[config.mk]
export PLATFORM = asap7
export DESIGN_NAME = mb_sequencer
export DESIGN_NICKNAME = d
export VERILOG_FILES = /design/src/rtl/mb_sequencer.sv
export SDC_FILE = /design/constraint.sdc
export NUM_CORES = 1
export LEC_CHECK = 0
export BUFFER_PORTS_ARGS = -buffer_cell BUFx2_ASAP7_75t_R
export CAP_MARGIN = 20
export CORE_MARGIN = 1
export CORE_UTILIZATION = 50
export CORNER = TC
export CTS_BUF_LIST = BUFx16f_ASAP7_75t_R
export CTS_CLUSTER_DIAMETER = 25
export CTS_CLUSTER_SIZE = 12
export DETAILED_ROUTE_END_ITERATION = 10
export GPL_ROUTABILITY_DRIVEN = 0
export PLACE_DENSITY = 0.73
export RECOVER_POWER = 50
export SETUP_SLACK_MARGIN = 30.0
export SLEW_MARGIN = 20
export SYNTH_ARGS = -nofsm -noshare
export SYNTH_HDL_FRONTEND = slang
export SYNTH_SLANG_ARGS = --single-unit
[constraint.sdc]
# times in ps, capacitances in fF
create_clock -name clk_6MHz -period 335 [get_ports clk_6MHz]
set_input_delay 33.5 -clock clk_6MHz [delete_from_list [all_inputs] [get_ports clk_6MHz]]
set_output_delay 33.5 -clock clk_6MHz [all_outputs]
set_load 2 [all_outputs]
[src/rtl/mb_sequencer.sv]
// Math Box microcode sequencer: runs one microprogram per Begin_NOT start pulse, with step watchdog.
// Optional build macro MB_SINGLE_STEP_EN adds step_req to gate word advance in RUN.
module mb_sequencer #(
    parameter int ADDR_W    = 8,
    parameter int MAX_STEPS = 255
) (
    input  logic              clk_6MHz,
    input  logic              Clear,
    input  logic              Begin_NOT,
    input  logic [ADDR_W-1:0] start_addr,
    input  logic              ucode_stop,
    input  logic              ucode_jump,
    input  logic [ADDR_W-1:0] ucode_jaddr,
`ifdef MB_SINGLE_STEP_EN
    input  logic              step_req,
`endif
    output logic [ADDR_W-1:0] ucode_addr,
    output logic              step_en,
    output logic              busy,
    output logic              done,
    output logic              timeout
);

    typedef enum logic [1:0] {
        IDLE = 2'd0,
        RUN  = 2'd1,
        FIN  = 2'd2
    } state_t;

    localparam logic [15:0] STEP_LIMIT = 16'(MAX_STEPS - 1);

    state_t            state_r, state_s;
    logic [ADDR_W-1:0] addr_r, addr_s;
    logic [15:0]       cnt_r, cnt_s;
    logic              timeout_r, timeout_s;
    logic              step_s;

`ifdef MB_SINGLE_STEP_EN
    assign step_s = step_req;
`else
    assign step_s = 1'b1;
`endif

    // State, program counter, watchdog counter and sticky timeout registers.
    always_ff @(posedge clk_6MHz or negedge Clear) begin
        if (!Clear) begin
            state_r   <= IDLE;
            addr_r    <= '0;
            cnt_r     <= 16'd0;
            timeout_r <= 1'b0;
        end else begin
            state_r   <= state_s;
            addr_r    <= addr_s;
            cnt_r     <= cnt_s;
            timeout_r <= timeout_s;
        end
    end

    // Next-state logic: restart beats stop, stop beats watchdog, watchdog beats jump.
    always_comb begin
        state_s   = state_r;
        addr_s    = addr_r;
        cnt_s     = cnt_r;
        timeout_s = timeout_r;
        case (state_r)
            IDLE, FIN: begin
                if (!Begin_NOT) begin
                    state_s   = RUN;
                    addr_s    = start_addr;
                    cnt_s     = 16'd0;
                    timeout_s = 1'b0;
                end else begin
                    state_s = IDLE;
                end
            end
            RUN: begin
                if (!Begin_NOT) begin
                    addr_s    = start_addr;
                    cnt_s     = 16'd0;
                    timeout_s = 1'b0;
                end else if (step_s) begin
                    cnt_s = cnt_r + 16'd1;
                    if (ucode_stop) begin
                        state_s = FIN;
                    end else if (cnt_r == STEP_LIMIT) begin
                        state_s   = FIN;
                        timeout_s = 1'b1;
                    end else if (ucode_jump) begin
                        addr_s = ucode_jaddr;
                    end else begin
                        addr_s = addr_r + ADDR_W'(1);
                    end
                end else begin
                    state_s = RUN;
                end
            end
            default: begin
                state_s = IDLE;
            end
        endcase
    end

    assign ucode_addr = addr_r;
    assign step_en    = (state_r == RUN) && step_s;
    assign busy       = (state_r == RUN);
    assign done       = (state_r == FIN);
    assign timeout    = timeout_r;

endmodule
==> impl_results.md <==
- Outcome: completed
- Hold bufs inserted after CTS: 0
- Clock tree buffer depth: 2
- All-Layer GR Usage: 0.0737
- Port Buf Inserts: 32
- DR DRC count: 0
- WP buf/inv: 1
- WL per Instance: around 1.6 um
- Ys async rst share: 1.00
- Proportion of synthesized chip area in sequential cells: 0.401
- Mapped Cells: about 190
- Core box area: a little under 50 um^2
- M3 WL: between 200 and 250 um
- Largest net degree at the start of global routing: 28
- IO Pins: 33
- Grt ovf: 0
- Worst skew pair latency: just under 40 ps
- Rows: 26
- M4 wire len: just over 50 um
- Top cells by area, synth: DFFASRHQNx1 40%, OAI21x1 7.3%, OR3x1 5.8%, OA21x2 5.2%, AO21x1 4.5%
- Starting Density: 0.514
- Power per cell area: about 8800 nW/um^2
- Post-Syn Area: between 20 and 30 um^2
- Area Overhead vs Synth: 23.7%
- Post-route antenna net violation count: 0
- Crit-path cells: OR4x2 > BUFx3 > OR4x1 > OR4x2 > NAND2x1
- Most common cell after layout, fill and taps aside: BUFx2
- Crit Path Max Fanout: 7
- Slowest CP cell: DFFASRHQNx1
- Peak Freq: about 3400 MHz
- # nets final: 272
- Final wirelength: 491 um
- Clock Skews: 2.71 ps
- First-pass GRT wire length: 816 um
- Critical Path Most Common Cell: OR4x2
- Placed cells: 298
- Die ar.: roughly 84 um^2
- Sink Count: 27
- Final setup fails: 0
- Fill count: between 200 and 300
- Clock slew at reported path FFs: 14 ps
- Synth area leader: DFFASRHQNx1
- Peak VDD IR: 3.12 mV
- Starting DRC count in detailed routing: about 60
- Top delay family on crit path: simple AND/OR/NAND/NOR gates
- CTS tree: built
- Non-filler cells, final: 302
- Library cells used by synthesis: 29
- Die X: just over 9 um
- Final max-slew violation count: 0
- H-tree levels: 1
- Maxcap violations: 0
- WS Path Type: register to register
- CTS root buffer: BUFx16f
- M2 WL: about 190 um
- Syn. warnings: 1
- Unrepaired setup endpoints after global routing: false
- CTS Buf Count: 3
- DP HPWL: around 370 um
- Routed vias: 1,973
- Max transition margin: 0.622
- Synth top area share: 0.401
- Top FF cell, synth: DFFASRHQNx1
- Crit. End Element: register
- Register area: 10.2 um^2
- Via/cell ratio: about 6.5
- Die height: between 9 and 10 um
- Antenna Cells: 0
- Most frequent cells in the layout: 33 x BUFx2, 27 x DFFASRHQNx1, 27 x TIEHIx1, 21 x INVx1, 17 x OR3x1
- Worst EP arrival: 317 ps
- Final TNS setup: 0 ps
- Layout cell share with drive strength beyond 1: 0.332
- Hold WC Path Type: primary input to asynchronous set/reset pin
- Multi-input gate area: 13.6 um^2
- Top sig layer: M5
- Pleak: between 0.02 and 0.025 uW
- Avg Synthesized Cell Area: about 0.14 um^2
- Final worst-path cycle share: 0.889
- Min Tclk post-route: ~300 ps
- Crit start category: register
- #FFs+latches synth: 27
- Pre-Repair DR Iteration Count: 4
- Worst Path Required: roughly 350 ps
- Number of global-route vias before repair: between 1,500 and 2,000
- Worst-Margin Slew: between 100 and 150 ps
- Critical path's largest stage delay: ~83 ps
- Fin. Hold Viols: 0
## final timing paths
kind                               start            end  slack [ps]  depth (start not counted)
max in group asynchronous          Clear       cnt_r[7]         295                          1
min                                Clear  ucode_addr[6]          12                          1
max                             cnt_r[1]      cnt_r[11]          37                          5
min reg2reg                    cnt_r[14]      cnt_r[14]          64                          1
min in group clk_6MHz      start_addr[2]  ucode_addr[2]          19                          3
max reg2reg                     cnt_r[1]      cnt_r[11]          37                          5
## flip-flops by register name, summed over array words and instances, names as in the netlist
signal and count:
cnt_r 16, ucode_addr 8, state_r 2, timeout 1
## cells in the mapped netlist (4+ instances only)
| master | number |
|---|---|
| OA21x2 | 13 |
| NAND2x1 | 9 |
| OAI21x1 | 16 |
| NOR2x1 | 9 |
| DFFASRHQNx1 | 27 |
| OR3x1 | 17 |
| AND2x2 | 8 |
| BUFx2 | 7 |
| INVx1 | 21 |
| OR4x1 | 7 |
| AND3x1 | 5 |
| OAI22x1 | 4 |
| XNOR2x2 | 5 |
| AO21x1 | 13 |
## layout make-up
cell class / count / share of cell area
Multi-Input combinational cell: 130 / 0.431
Sequential cell: 27 / 0.324
Timing Repair Buffer: 41 / 0.0983
Tap cell: 52 / 0.0480
Tie cell: 27 / 0.0374
Clock buffer: 3 / 0.0305
Inverter: 21 / 0.0291
Clock inverter: 1 / 0.00185
## what timing repair did
action	CTS	global route
setup buffers	0	0
setup endpoints to repair	0	8
hold endpoints to repair	0	0
gates resized for setup	0	1
## routing by layer
layer,global-route usage,vias to the layer above
M6,0,0
M3,0.134,128
M7,0,-
M2,0.178,1065
M5,0.0275,0
M4,0.0216,24
M1,-,756
## per-stage QoR
| step | worst slack, ps | utilization | instance area (um^2) | hold WS (ps) | power, uW |
|---|---|---|---|---|---|
| after floorplan | 39.0 | - | 26.7 | 12.3 | 163 |
| after global placement | 40.6 | 0.615 | 30.6 | 56.1 | 182 |
| after global routing | 33.8 | 0.636 | 31.6 | 14.9 | 288 |
| after detailed placement | 37.2 | 0.615 | 30.6 | 57.2 | 182 |
| final | 37.3 | 0.636 | 31.6 | 12.2 | 279 |
| after CTS | 39.2 | 0.636 | 31.6 | 15.7 | 280 |
## cells by family (layout without fill, tap and decap cells)
group / after synthesis / in the layout / synth area share
AND/OR/NAND/NOR: 67 / 67 / 0.246
AO/OA/AOI/OAI: 57 / 57 / 0.248
buffers and inverters: 30 / 66 / 0.0651
flip-flops: 27 / 27 / 0.401
XOR/XNOR: 6 / 6 / 0.0383
other: 1 / 27 / 0.00171
## where the power goes
part / switching (uW) / total, uW / internal [uW]
Combinational: 46.9 / 89.5 / 42.5
Clock: 34.5 / 97.5 / 62.9
Sequential: 12.3 / 91.9 / 79.6
Power figures use the tool's default switching activity.
